`config.mk`:
```
export PLATFORM = ihp-sg13g2
export DESIGN_NAME = image_blender_pipe
export DESIGN_NICKNAME = d
export VERILOG_FILES = /design/src/rtl/image_blender_pkg.sv /design/src/rtl/blend_lane.sv /design/src/rtl/image_blender_pipe.sv
export SDC_FILE = /design/constraint.sdc
export NUM_CORES = 1
export LEC_CHECK = 0
export BUFFER_PORTS_ARGS = -buffer_cell sg13g2_buf_2
export CAP_MARGIN = 20
export CORE_MARGIN = 30
export CORE_UTILIZATION = 35
export CTS_CLUSTER_DIAMETER = 150
export CTS_CLUSTER_SIZE = 7
export DETAILED_ROUTE_END_ITERATION = 8
export GPL_TIMING_DRIVEN = 0
export PLACE_DENSITY = 0.52
export SLEW_MARGIN = 40
export SYNTH_ARGS = -nofsm -noshare
export SYNTH_HDL_FRONTEND = slang
export SYNTH_SLANG_ARGS = --single-unit
```
`constraint.sdc`:
```
create_clock -name clk -period 7.2 [get_ports clk]
set_clock_uncertainty 0.1 [all_clocks]
set_input_delay 1.44 -clock clk [delete_from_list [all_inputs] [get_ports clk]]
set_output_delay 1.44 -clock clk [all_outputs]
set_load 0.01 [all_outputs]
```
`src/rtl/image_blender_pkg.sv`:
```
// Shared command encodings and power-up configuration for the image blender pipe.
// The default weights of 1/1 with shift 0 make an unconfigured block average its inputs.
package image_blender_pkg;

  localparam logic [1:0] CMD_PIXEL        = 2'd0;
  localparam logic [1:0] CMD_LOAD_SHIFT   = 2'd1;
  localparam logic [1:0] CMD_LOAD_WEIGHTS = 2'd2;
  localparam logic [1:0] CMD_LOAD_ALPHA   = 2'd3;

  localparam int WA_RST    = 1;
  localparam int WB_RST    = 1;
  localparam int SHIFT_RST = 0;

endpackage

```
`src/rtl/blend_lane.sv`:
```
// One channel of the blender: stage-1 product registers, then a combinational
// add, divide-by-power-of-two and saturate that feeds the top-level output register.
module blend_lane #(
  parameter int PIX_W   = 8,
  parameter int WGT_W   = 8,
  parameter int SHIFT_W = 4
) (
  input  logic               clk,
  input  logic               rst,
  input  logic               load,
  input  logic [PIX_W-1:0]   a,
  input  logic [PIX_W-1:0]   b,
  input  logic [WGT_W-1:0]   wa,
  input  logic [WGT_W-1:0]   wb,
  input  logic [SHIFT_W-1:0] shift,
  output logic [PIX_W-1:0]   result
);

  localparam int PROD_W = PIX_W + WGT_W;
  localparam int SUM_W  = PROD_W + 1;
  localparam logic [PIX_W-1:0] PIX_MAX = '1;

  logic [PROD_W-1:0]  prod_a;
  logic [PROD_W-1:0]  prod_b;
  logic [SUM_W-1:0]   sum;
  logic [SUM_W-1:0]   scaled;
  logic [SHIFT_W:0]   amt;

  always_ff @(posedge clk or negedge rst) begin
    if (!rst) begin
      prod_a <= '0;
      prod_b <= '0;
    end else if (load) begin
      prod_a <= PROD_W'(wa) * PROD_W'(a);
      prod_b <= PROD_W'(wb) * PROD_W'(b);
    end
  end

  // shift is the value captured alongside the products, so the divisor is 2^(shift+1)
  always_comb begin
    sum    = SUM_W'(prod_a) + SUM_W'(prod_b);
    amt    = (SHIFT_W+1)'(shift) + (SHIFT_W+1)'(1);
    scaled = (32'(amt) >= SUM_W) ? '0 : (sum >> amt);
    if (scaled > SUM_W'(PIX_MAX)) result = PIX_MAX;
    else                          result = scaled[PIX_W-1:0];
  end

endmodule

```
`src/rtl/image_blender_pipe.sv`:
```
// Two-stage weighted blender of two multi-channel pixel streams with in-band
// configuration beats; handshake and configuration live here, arithmetic in blend_lane.
module image_blender_pipe
  import image_blender_pkg::*;
#(
  parameter int PIX_W   = 8,
  parameter int CH      = 3,
  parameter int WGT_W   = 8,
  parameter int SHIFT_W = 4
) (
  input  logic                clk,
  input  logic                rst,
  input  logic [1:0]          cmd,
  input  logic                in_valid,
  output logic                in_ready,
  input  logic [CH*PIX_W-1:0] data_a,
  input  logic [CH*PIX_W-1:0] data_b,
  output logic                out_valid,
  input  logic                out_ready,
  output logic [CH*PIX_W-1:0] data_out
);

  localparam int DW = CH * PIX_W;
  localparam int AW = (1 << SHIFT_W) + WGT_W + 2;
  localparam logic [WGT_W-1:0] WGT_MAX = '1;

  logic [WGT_W-1:0]   wa;
  logic [WGT_W-1:0]   wb;
  logic [SHIFT_W-1:0] shift;
  logic [SHIFT_W-1:0] s1_shift;
  logic               s1_valid;
  logic               adv2;
  logic               accept;
  logic               pix_load;
  logic [SHIFT_W:0]   alpha_amt;
  logic [AW-1:0]      alpha_full;
  logic [AW-1:0]      alpha_wa;
  logic [AW-1:0]      alpha_diff;
  logic [WGT_W-1:0]   alpha_wb;
  logic [DW-1:0]      lane_out;

  assign adv2     = ~out_valid | out_ready;
  assign in_ready = ~s1_valid | adv2;
  assign accept   = in_valid & in_ready;
  assign pix_load = accept & (cmd == CMD_PIXEL);

  // Alpha mode derives wb so that wa + wb equals the current divisor 2^(shift+1)
  always_comb begin
    alpha_amt  = (SHIFT_W+1)'(shift) + (SHIFT_W+1)'(1);
    alpha_full = AW'(1) << alpha_amt;
    alpha_wa   = AW'(data_a[WGT_W-1:0]);
    alpha_diff = alpha_full - alpha_wa;
    if (alpha_wa > alpha_full)           alpha_wb = '0;
    else if (alpha_diff > AW'(WGT_MAX))  alpha_wb = WGT_MAX;
    else                                 alpha_wb = alpha_diff[WGT_W-1:0];
  end

  always_ff @(posedge clk or negedge rst) begin
    if (!rst) begin
      wa    <= WGT_W'(WA_RST);
      wb    <= WGT_W'(WB_RST);
      shift <= SHIFT_W'(SHIFT_RST);
    end else if (accept) begin
      case (cmd)
        CMD_LOAD_SHIFT: shift <= data_a[SHIFT_W-1:0];
        CMD_LOAD_WEIGHTS: begin
          wa <= data_a[WGT_W-1:0];
          wb <= data_b[WGT_W-1:0];
        end
        CMD_LOAD_ALPHA: begin
          wa <= data_a[WGT_W-1:0];
          wb <= alpha_wb;
        end
        default: ;
      endcase
    end
  end

  // Stage 1 refills whenever it is free or draining; config beats simply leave it empty
  always_ff @(posedge clk or negedge rst) begin
    if (!rst) begin
      s1_valid  <= 1'b0;
      s1_shift  <= '0;
      out_valid <= 1'b0;
      data_out  <= '0;
    end else begin
      if (in_ready) s1_valid <= pix_load;
      if (pix_load) s1_shift <= shift;
      if (adv2) begin
        out_valid <= s1_valid;
        if (s1_valid) data_out <= lane_out;
      end
    end
  end

  for (genvar c = 0; c < CH; c++) begin : g_lane
    blend_lane #(
      .PIX_W   (PIX_W),
      .WGT_W   (WGT_W),
      .SHIFT_W (SHIFT_W)
    ) u_lane (
      .clk    (clk),
      .rst    (rst),
      .load   (pix_load),
      .a      (data_a[c*PIX_W +: PIX_W]),
      .b      (data_b[c*PIX_W +: PIX_W]),
      .wa     (wa),
      .wb     (wb),
      .shift  (s1_shift),
      .result (lane_out[c*PIX_W +: PIX_W])
    );
  end

endmodule

```
==> results of run 1 <==
## area by class of cell
cell class,count,area [µm²],share of cell area
multi-input combinational,3457,34800,0.679
sequential,146,7150,0.140
buffer,518,4400,0.0858
clock buffer,49,2220,0.0434
timing repair buffer,256,1920,0.0375
inverter,125,680,0.0133
clock inverter,14,76.2,0.00149
## per-stage QoR
step           utilization  worst slack (ps)  power (W)
6_report             0.386              1840    0.00784
5_1_grt              0.386              1340    0.00845
4_1_cts              0.386              1700    0.00784
3_5_place_dp         0.368              1750    0.00645
3_3_place_gp         0.356              2270    0.00634
2_1_floorplan            -              2910    0.00509
## registers in the layout, indices dropped and copies added, names as in the netlist
signal,cells
g_lane.u_lane.prod_b,48
wa,8
shift,4
out_valid,1
data_out,24
wb,8
s1_valid,1
g_lane.u_lane.prod_a,48
s1_shift,4
## synth_stat cells (all sizes together)
| master | n | area, µm² |
|---|---|---|
| a21o | 66 | 838 |
| a21oi | 276 | 2510 |
| a221oi | 83 | 1200 |
| a22oi | 93 | 1010 |
| and2 | 143 | 1300 |
| and3 | 15 | 191 |
| and4 | 12 | 174 |
| buf | 518 | 4400 |
| dfrbpq | 146 | 7150 |
| inv | 125 | 680 |
| mux2 | 50 | 907 |
| mux4 | 2 | 76.2 |
| nand2 | 677 | 4920 |
| nand2b | 98 | 894 |
| nand3 | 72 | 653 |
| nand3b | 15 | 191 |
| nand4 | 40 | 435 |
| nor2 | 342 | 2480 |
| nor2b | 81 | 735 |
| nor3 | 101 | 931 |
| nor4 | 21 | 240 |
| o21ai | 510 | 4630 |
| or2 | 94 | 853 |
| or3 | 17 | 216 |
| xnor2 | 481 | 6980 |
| xor2 | 168 | 2440 |
## layer usage
layer | vias to the layer above | share of wire
Metal4 | 10 | 0.052
Metal2 | 13310 | 0.47
Metal5 | - | 0.00071
Metal1 | 14683 | -
Metal3 | 728 | 0.48
## worst max-delay path by stage
stage | start | end | slack (ps) | depth (start not counted)
final | wa[2] | g_lane[0].u_lane.prod_a[15] | 1840 | 29
after global routing | wa[2] | g_lane[0].u_lane.prod_a[15] | 1340 | 28
after CTS | wa[2] | g_lane[0].u_lane.prod_a[15] | 1700 | 29
after detailed placement | wa[2] | g_lane[0].u_lane.prod_a[15] | 1750 | 29
after global placement | data_a[4] | g_lane[0].u_lane.prod_a[15] | 2270 | 24
after floorplan | data_b[20] | g_lane[2].u_lane.prod_b[14] | 2910 | 26
## cells by family (layout without fill, tap and decap cells)
group,Yosys count,count (layout)
buf+inv,643,962
mux,52,52
simple gates,1728,1728
flops,146,146
compound gates,1028,1028
xor+xnor,649,649
## worst register-to-register path, delay by kind of cell (launching register included)
kind	cells	stage delay, ps
AO/OA/AOI/OAI	11	1580
flip-flops	1	210
AND/OR/NAND/NOR	4	520
multiplexers	1	160
buffers and inverters	13	2670
## cells in the final DEF, fill, tap and decap left out, types with 3 or more instances in the layout
cell type,count
a21o_1,66
a21oi_1,274
a221oi_1,83
a22oi_1,93
and2_1,143
and3_1,15
and4_1,12
buf_1,631
buf_16,51
buf_2,100
buf_4,25
buf_8,16
dfrbpq_1,146
inv_1,139
mux2_1,50
nand2_1,674
nand2_2,3
nand2b_1,97
nand3_1,72
nand3b_1,15
nand4_1,40
nor2_1,342
nor2b_1,81
nor3_1,99
nor4_1,20
o21ai_1,510
or2_1,94
or3_1,17
xnor2_1,481
xor2_1,168
## report_power, final
| part | internal [W] | total (W) | switching, W |
|---|---|---|---|
| registers | 0.00147 | 0.00152 | 0.0000578 |
| logic | 0.00189 | 0.00494 | 0.00305 |
| clock network | 0.000991 | 0.00137 | 0.000378 |
==> results.sh, run 1 <==
export IMPL_synth_xor_area_frac=0.200
export IMPL_cts_inserted_buffers=49
export IMPL_cts_sinks=146
export IMPL_insertion_delay_ps=300
export IMPL_dpl_cell_count=4502
export IMPL_die_width_um=427
export IMPL_cts_clk_slew_worst_paths_ps=20
export IMPL_grt_pass1_wl_um=198000
export IMPL_setup_tns_ps=0
export IMPL_r2r_end="g_lane[0].u_lane.prod_a[15]"
export IMPL_hold_path_cell_count=2
export IMPL_holdBufCountCts=0
export IMPL_fillers=8931
export IMPL_busiest_layer="Metal2"
export IMPL_min_period_ps=5360
export IMPL_cts_setup_buffers=0
export IMPL_reg2reg_slack_ps=1840
export IMPL_holdWs_ps=195
export IMPL_wl_metal3_um=63300
export IMPL_synth_area_mm2=0.0470
export IMPL_design_area_mm2=0.0513
export IMPL_fin_crit_sh=0.745
export IMPL_pwr_density_cell_mw_per_mm2=153
export IMPL_leakage_nw=5290
export IMPL_dpl_instance_area_mm2=0.0490
export IMPL_initial_utilization=0.354
export IMPL_synth_mux_area_fraction=0.0209
export IMPL_slew_viol_final=0
export IMPL_max_cap_violations=0
export IMPL_die_h_um=427
export IMPL_ys_warnings_count=1
export IMPL_max_freq_mhz=187
export IMPL_drc=0
export IMPL_use_metal4=0.00597
export IMPL_fp_row_count=96
export IMPL_hold_start="data_out[8]"
export IMPL_grt_max_degree=17
export IMPL_synth_fp_nets=4300
export IMPL_reg2regPathDepth=29
export IMPL_worstPathArrival_ps=5430
export IMPL_root_buffer="buf_16"
export IMPL_wl_metal4_um=6930
export IMPL_htree_levels=5
export IMPL_critical_path_class="reg2reg"
export IMPL_avgSynthCellArea_um2=11.1
export IMPL_io_buffers=35
export IMPL_wl_per_cell_um=29.1
export IMPL_drv_fanout=1
export IMPL_dr_pass1_iters=5
export IMPL_cp_top_family="buffers and inverters"
export IMPL_dieArea_mm2=0.182
export IMPL_gp_routability_congestion=0.493
export IMPL_crit_path_end_kind="flip-flop"
export IMPL_synthDistinctLibCells=35
export IMPL_max_slew_margin=0.837
export IMPL_num_vias=28731
export IMPL_drive_above_1_share=0.0440
export IMPL_io_pins=80
export IMPL_wl_metal2_um=62700
export IMPL_max_stage_delay_ps=290
export IMPL_cts_tree="built"
export IMPL_slowest_stage="buf_1"
export IMPL_tap_cells=0
export IMPL_syn_to_final_growth_pct=8.97
export IMPL_ant_nets=0
export IMPL_setup_viol=0
export IMPL_core_area_mm2=0.133
export IMPL_hpwl_um=112000
export IMPL_use_metal3=0.162
export IMPL_cts_repair_resized=0
export IMPL_clockBufferDepth=3
export IMPL_holdPathEnd="data_out[8]"
export IMPL_failed_checks="fanout limit"
export IMPL_synth_comb_area_leader="simple AND/OR/NAND/NOR gates"
export IMPL_dr_first_iter_drc_count=1632
export IMPL_ir_worst_vdd_v=0.00666
export IMPL_hp_class="reg2reg"
export IMPL_required_ps=7270
export IMPL_antenna_found_initial=0
export IMPL_startpoint_type="flip-flop"
export IMPL_ys_seq_elements=146
export IMPL_grt_pass1_vias=28108
export IMPL_gr_usage_all_layers=0.0926
export IMPL_drt_total_wl_um=133000
export IMPL_rsz0062_at_grt="false"
export IMPL_path_max_fanout=8
export IMPL_syn_inst=4246
export IMPL_synth_compound_area_frac=0.217
export IMPL_run_status="finished with violations"
export IMPL_crit_buf_inv=13
export IMPL_yosys_area_share_simple=0.302
export IMPL_finalNetCount=4607
export IMPL_worst_pin_slew_ps=409
export IMPL_overflow=0
export IMPL_ys_seq_area_frac=0.152
export IMPL_use_metal2=0.207
export IMPL_worstReg2RegStart="wa[2]"
export IMPL_diodes=0
export IMPL_final_cells=4565
export IMPL_hold_viol=0
export IMPL_vias_per_cell=6.29
Note: power is estimated with default switching activity, not from simulation.
==> run 2, diff against run 1 <==
==> constraint.sdc (replaced) <==
create_clock -name clk -period 5.4 [get_ports clk]
set_clock_uncertainty 0.1 [all_clocks]
set_input_delay 1.08 -clock clk [delete_from_list [all_inputs] [get_ports clk]]
set_output_delay 1.08 -clock clk [all_outputs]
set_load 0.01 [all_outputs]
==> run 2 against run 1 <==
The flow still finishes with violations (fanout limit). Sequential share of layout area about the same. Register-to-register slack got worse by 1300 ps. Critical path depth increased by 2. Sequential cell count unchanged. Setup slack got worse by 1300 ps. Largest cell class unchanged. Highest routed layer unchanged.
==> results.sh, run 2 (synthesis results as in run 1) <==
export IMPL_failed_checks="fanout limit"
export IMPL_required_ps=5470
export IMPL_worst_slack_ps=519
export IMPL_clockBufferDepth=3
export IMPL_fin_crit_sh=0.904
export IMPL_cp_top_family="buffers and inverters"
export IMPL_htree_levels=5
export IMPL_core_area_mm2=0.133
export IMPL_setup_tns_ps=0
export IMPL_design_area_mm2=0.0513
export IMPL_ir_worst_vdd_v=0.00887
export IMPL_root_buffer="buf_16"
export IMPL_vias_per_cell=6.30
export IMPL_critical_path_class="reg2reg"
export IMPL_mostFrequentLayoutCell="nand2_1"
export IMPL_wl_metal2_um=62900
export IMPL_num_vias=28757
export IMPL_max_cap_violations=0
export IMPL_drc=0
export IMPL_insertion_delay_ps=300
export IMPL_cts_inserted_buffers=49
export IMPL_total_power_w=0.0104
export IMPL_io_buffers=35
export IMPL_holdBufCountCts=0
export IMPL_syn_to_final_growth_pct=8.99
export IMPL_gr_usage_all_layers=0.0926
export IMPL_cts_tree="built"
export IMPL_p_switching_w=0.00464
export IMPL_wl_metal3_um=63200
export IMPL_max_stage_delay_ps=260
export IMPL_drt_total_wl_um=133000
export IMPL_die_width_um=427
export IMPL_power_frac_clock=0.175
export IMPL_grt_pass1_wl_um=198000
export IMPL_grt_max_degree=17
export IMPL_ant_nets=0
export IMPL_min_period_ps=4880
export IMPL_highest_layer="Metal5"
export IMPL_gp_routability_congestion=0.493
export IMPL_p_int_w=0.00580
export IMPL_dr_first_iter_drc_count=1646
export IMPL_slowest_stage="xor2_1"
export IMPL_fillers=8929
export IMPL_finalNetCount=4607
export IMPL_wl_metal4_um=6920
export IMPL_tap_cells=0
export IMPL_p_seq_frac=0.195
export IMPL_power_frac_comb=0.630
export IMPL_pwr_density_cell_mw_per_mm2=204
export IMPL_crit_path_end_kind="flip-flop"
export IMPL_cts_sinks=146
export IMPL_worstPathArrival_ps=4950
export IMPL_run_status="finished with violations"
export IMPL_wl_per_cell_um=29.2
export IMPL_dr_pass1_iters=5
export IMPL_rsz0062_at_grt="false"
export IMPL_grt_pass1_vias=28108
export IMPL_overflow=0
export IMPL_hpwl_um=112000
export IMPL_fp_row_count=96
export IMPL_slew_viol_final=0
export IMPL_io_pins=80
export IMPL_reg_top3="g_lane.u_lane.prod_a x48, g_lane.u_lane.prod_b x48, data_out x24"
export IMPL_sw_frac_of_total=0.444
export IMPL_drv_fanout=1
export IMPL_drive_above_1_share=0.0451
export IMPL_dpl_instance_area_mm2=0.0490
export IMPL_hp_class="reg2reg"
export IMPL_cpMostUsedCell="buf_1"
export IMPL_worst_pin_slew_ps=413
export IMPL_antenna_found_initial=0
export IMPL_dieArea_mm2=0.182
export IMPL_crit_buf_inv=15
export IMPL_max_slew_margin=0.835
export IMPL_path_max_fanout=8
export IMPL_pre_cts_ws_ps=-48.4
export IMPL_hold_viol=0
export IMPL_mostFrequentLayoutCells="nand2_1 (674), buf_1 (626), o21ai_1 (510)"
export IMPL_setup_viol=0
export IMPL_cts_clk_slew_worst_paths_ps=20
export IMPL_die_h_um=427
export IMPL_initial_utilization=0.354
export IMPL_diodes=0
export IMPL_leakage_nw=5290
export IMPL_startpoint_type="flip-flop"
export IMPL_max_freq_mhz=205
## run 2: changes by cell type in the layout (fill, tap and decap cells not counted)
cell,delta
buf_1,-5
buf_2,+5
## run 2: what timing repair did
| action | in CTS | in global routing |
|---|---|---|
| pin swaps | 1 | 2 |
| setup buffers | 0 | 0 |
| endpoints found under the setup margin | 1 | 9 |
| resized for setup | 1 | 4 |
## run 2: through the flow
step	hold slack [ps]	std cells	util
after global routing	213	4565	0.386
after CTS	196	4565	0.386
after floorplan	173	4246	-
after detailed placement	190	4502	0.368
final	195	4565	0.386
after global placement	184	4281	0.356
## run 2: final timing paths
path,startpoint,to,slack (ps),cells past startpoint
setup / recovery,wb[2],g_lane[1].u_lane.prod_b[14],520,31
hold reg to reg,data_out[8],data_out[8],190,2
hold / removal,data_out[8],data_out[8],190,2
max in group asynchronous,rst,g_lane[1].u_lane.prod_b[7],2980,6
min in group asynchronous,rst,g_lane[0].u_lane.prod_b[6],1310,3
setup reg to reg,wb[2],g_lane[1].u_lane.prod_b[14],520,31
## run 2: routing by layer
metal	up-vias	global-route usage
Metal5	-	0
Metal4	6	0.00597
Metal3	748	0.162
Metal2	13319	0.207
Metal1	14684	-
## run 2: layout make-up
cell class	count	area [µm²]	area share
buffer	518	4400	0.0857
clock buffer	49	2220	0.0433
clock inverter	14	76.2	0.00149
inverter	125	680	0.0133
multi-input combinational	3457	34800	0.679
sequential	146	7150	0.139
timing repair buffer	256	1930	0.0377
## run 2: power by group through the flow
stage	clock network, W	logic, W	registers [W]
detailed placement	0	0.00656	0.00204
floorplan	0	0.00475	0.00203
finish	0.00183	0.00658	0.00203
global route	0.00190	0.00732	0.00206
global placement	0	0.00640	0.00205
CTS	0.00183	0.00658	0.00204
## run 2: tightest hold or removal path: stages, from the launching register on
cell      delay [ps]
dfrbpq_1         180
nand2_1           40
o21ai_1           40
==> run 3, diff against run 2 <==
--- a/config.mk
+++ b/config.mk
@@ -5,6 +5,7 @@
 export SDC_FILE = /design/constraint.sdc
 export NUM_CORES = 1
 export LEC_CHECK = 0
+export ABC_AREA = 1
 export BUFFER_PORTS_ARGS = -buffer_cell sg13g2_buf_2
 export CAP_MARGIN = 20
 export CORE_MARGIN = 30
==> run 3 against run 2 <==
The run still ends with fanout limit unresolved. Combinational power up 6.4%. Cell count down 12%. Worst hold slack worse by 6.0 ps. First-iteration DRC count down 30%. Sequential share of layout area up 2.2 points. Die area down 11%. Core utilization down 0.32 points. Sequential power up 7%. Global-route usage down 0.90 points. Register-to-register slack better by 1100 ps. Area after synthesis down 13%. Setup slack better by 920 ps. Largest power group unchanged. Highest routed layer unchanged.
==> results.sh, run 3 <==
export IMPL_insertion_delay_ps=290
export IMPL_syn_to_final_growth_pct=8.73
export IMPL_initial_utilization=0.352
export IMPL_sw_frac_of_total=0.441
export IMPL_netlist_top_cells_area="dfrbpq_1 (18%), nand2_1 (17%), xnor2_1 (12%)"
export IMPL_drive_above_1_share=0.0751
export IMPL_cts_setup_buffers=0
export IMPL_synth_fp_nets=3845
export IMPL_p_seq_frac=0.198
export IMPL_reg_top3="g_lane.u_lane.prod_a x48, g_lane.u_lane.prod_b x48, data_out x24"
export IMPL_dr_first_iter_drc_count=1156
export IMPL_crit_end="g_lane[0].u_lane.prod_a[14]"
export IMPL_seqCellArea_mm2=0.00715
export IMPL_setup_viol=0
export IMPL_syn_inst=3791
export IMPL_total_power_w=0.0110
export IMPL_cts_tree="built"
export IMPL_utilization=0.383
export IMPL_grt_max_degree=17
export IMPL_fin_crit_sh=0.734
export IMPL_avgSynthCellArea_um2=10.8
export IMPL_required_ps=5470
export IMPL_setup_tns_ps=0
export IMPL_dpl_cell_count=3957
export IMPL_hp_class="reg2reg"
export IMPL_failed_checks="fanout limit"
export IMPL_finalNetCount=4062
export IMPL_hpwl_um=89100
export IMPL_cts_repair_resized=0
export IMPL_synthDistinctLibCells=35
export IMPL_htree_levels=5
export IMPL_worstPathArrival_ps=4030
export IMPL_final_cells=4020
export IMPL_wl_per_cell_um=25.9
export IMPL_io_buffers=34
export IMPL_yosysTopAreaCell="dfrbpq_1"
export IMPL_ir_worst_vdd_v=0.0235
export IMPL_dr_pass1_iters=5
export IMPL_worst_pin_slew_ps=387
export IMPL_root_buffer="buf_16"
export IMPL_antenna_found_initial=0
export IMPL_multi_input_area_mm2=0.0290
export IMPL_clockBufferDepth=3
export IMPL_tap_cells=0
export IMPL_die_width_um=402
export IMPL_ys_warnings_count=1
export IMPL_reg2reg_slack_ps=1580
export IMPL_gr_usage_all_layers=0.0836
export IMPL_max_stage_delay_ps=250
export IMPL_cts_inserted_buffers=49
export IMPL_max_cap_violations=0
export IMPL_dieArea_mm2=0.161
export IMPL_drc=0
export IMPL_cts_sinks=146
export IMPL_max_freq_mhz=252
export IMPL_power_frac_clock=0.166
export IMPL_ys_seq_elements=146
export IMPL_p_int_w=0.00615
export IMPL_io_pins=80
export IMPL_overflow=0
export IMPL_die_h_um=402
export IMPL_leakage_nw=4640
export IMPL_synth_top_area_frac=0.175
export IMPL_rsz0062_at_grt="false"
export IMPL_ant_nets=0
export IMPL_critical_path_class="in2reg"
export IMPL_synth_area_mm2=0.0409
export IMPL_yosys_most_used_dff="dfrbpq_1"
export IMPL_synth_most_common_cell="nand2_1"
export IMPL_crit_start="data_a[2]"
export IMPL_startpoint_type="primary input"
export IMPL_slew_viol_final=0
export IMPL_max_slew_margin=0.846
export IMPL_ys_seq_area_frac=0.175
export IMPL_grt_pass1_vias=22895
export IMPL_gp_routability_congestion=0.472
export IMPL_vias_per_cell=5.73
export IMPL_grt_pass1_wl_um=156000
export IMPL_cts_clk_slew_worst_paths_ps=20
export IMPL_r2r_end="g_lane[0].u_lane.prod_a[14]"
export IMPL_crit_path_end_kind="flip-flop"
export IMPL_holdBufCountCts=0
export IMPL_fillers=7918
export IMPL_core_area_mm2=0.116
export IMPL_drt_total_wl_um=104000
export IMPL_p_switching_w=0.00485
export IMPL_slowest_stage="nand3_1"
export IMPL_num_vias=23023
export IMPL_worstReg2RegStart="wa[2]"
export IMPL_reg2regPathDepth=24
export IMPL_hold_viol=0
export IMPL_drv_fanout=1
export IMPL_power_frac_comb=0.636
export IMPL_mostFrequentLayoutCell="nand2_1"
export IMPL_run_status="finished with violations"
export IMPL_mostFrequentLayoutCells="nand2_1 (944), inv_1 (419), nor2_1 (358)"
export IMPL_fp_row_count=90
export IMPL_pwr_density_cell_mw_per_mm2=248
export IMPL_diodes=0
export IMPL_synth_commonest_cells="nand2_1 (944), inv_1 (405), nor2_1 (358)"
export IMPL_min_period_ps=3960
export IMPL_path_max_fanout=8
[run 3: cell count changes after synthesis, moves of 69 or more]
| cell | before | now |
|---|---|---|
| nand3_1 | 72 | 179 |
| nor3_1 | 99 | 16 |
| xnor2_1 | 481 | 328 |
| and2_1 | 143 | 48 |
| buf_1 | 410 | 86 |
| inv_1 | 125 | 405 |
| a221oi_1 | 83 | 2 |
| nand2_1 | 674 | 944 |
| or2_1 | 94 | 25 |
| nand2_2 | 3 | 94 |
| o21ai_1 | 510 | 179 |
[run 3: cell families after synthesis]
family,count (synthesis),share of synthesized area
XOR/XNOR,558,0.198
AND/OR/NAND/NOR,1938,0.381
AO/OA/AOI/OAI,540,0.126
multiplexers,9,0.00400
buffers and inverters,600,0.116
flip-flops,146,0.175
[run 3: worst max-delay path, delay by kind of cell]
family	cells	cell delay (ps)
AO/OA/AOI/OAI	3	350
XOR/XNOR	4	640
buffers and inverters	3	400
AND/OR/NAND/NOR	16	1570
[run 3: final cells by class]
class,count,share of cell area
Buffer,185,0.0547
Inverter,415,0.0517
Clock inverter,14,0.00172
Timing Repair Buffer,166,0.0285
Clock buffer,49,0.0500
Sequential cell,146,0.161
Multi-Input combinational cell,3045,0.652
[run 3: per-layer routing]
layer	vias to the layer above	track usage	wire length (µm)
Metal1	12331	-	-
Metal2	10389	0.199	54800
Metal3	299	0.139	46700
Metal4	4	0.00213	2720
Metal5	-	0	41
[run 3: power by group through the flow]
stage               clock [W]  combinational (W)  sequential [W]
floorplan                   0            0.00538         0.00212
global placement            0            0.00691         0.00220
detailed placement          0            0.00701         0.00219
CTS                   0.00182            0.00703         0.00218
global route          0.00188            0.00786         0.00222
finish                0.00182            0.00700         0.00218
[run 3: worst min-delay path by stage]
stage / start / end / slack (ps) / depth (start not counted)
floorplan: g_lane[2].u_lane.prod_b[0] / g_lane[2].u_lane.prod_b[0] / 180 / 2
global placement: data_out[14] / data_out[14] / 180 / 2
detailed placement: data_out[14] / data_out[14] / 180 / 2
CTS: data_out[14] / data_out[14] / 190 / 2
global route: data_out[5] / data_out[5] / 200 / 2
finish: data_out[22] / data_out[22] / 190 / 2
[run 3: through the flow]
stage / hold slack [ps] / worst slack (ps) / area [µm²]
CTS: 190 / 1490 / 44400
floorplan: 177 / 2030 / 40900
global placement: 181 / 1400 / 41200
global route: 200 / 1140 / 44400
finish: 189 / 1440 / 44400
detailed placement: 183 / 1180 / 42100
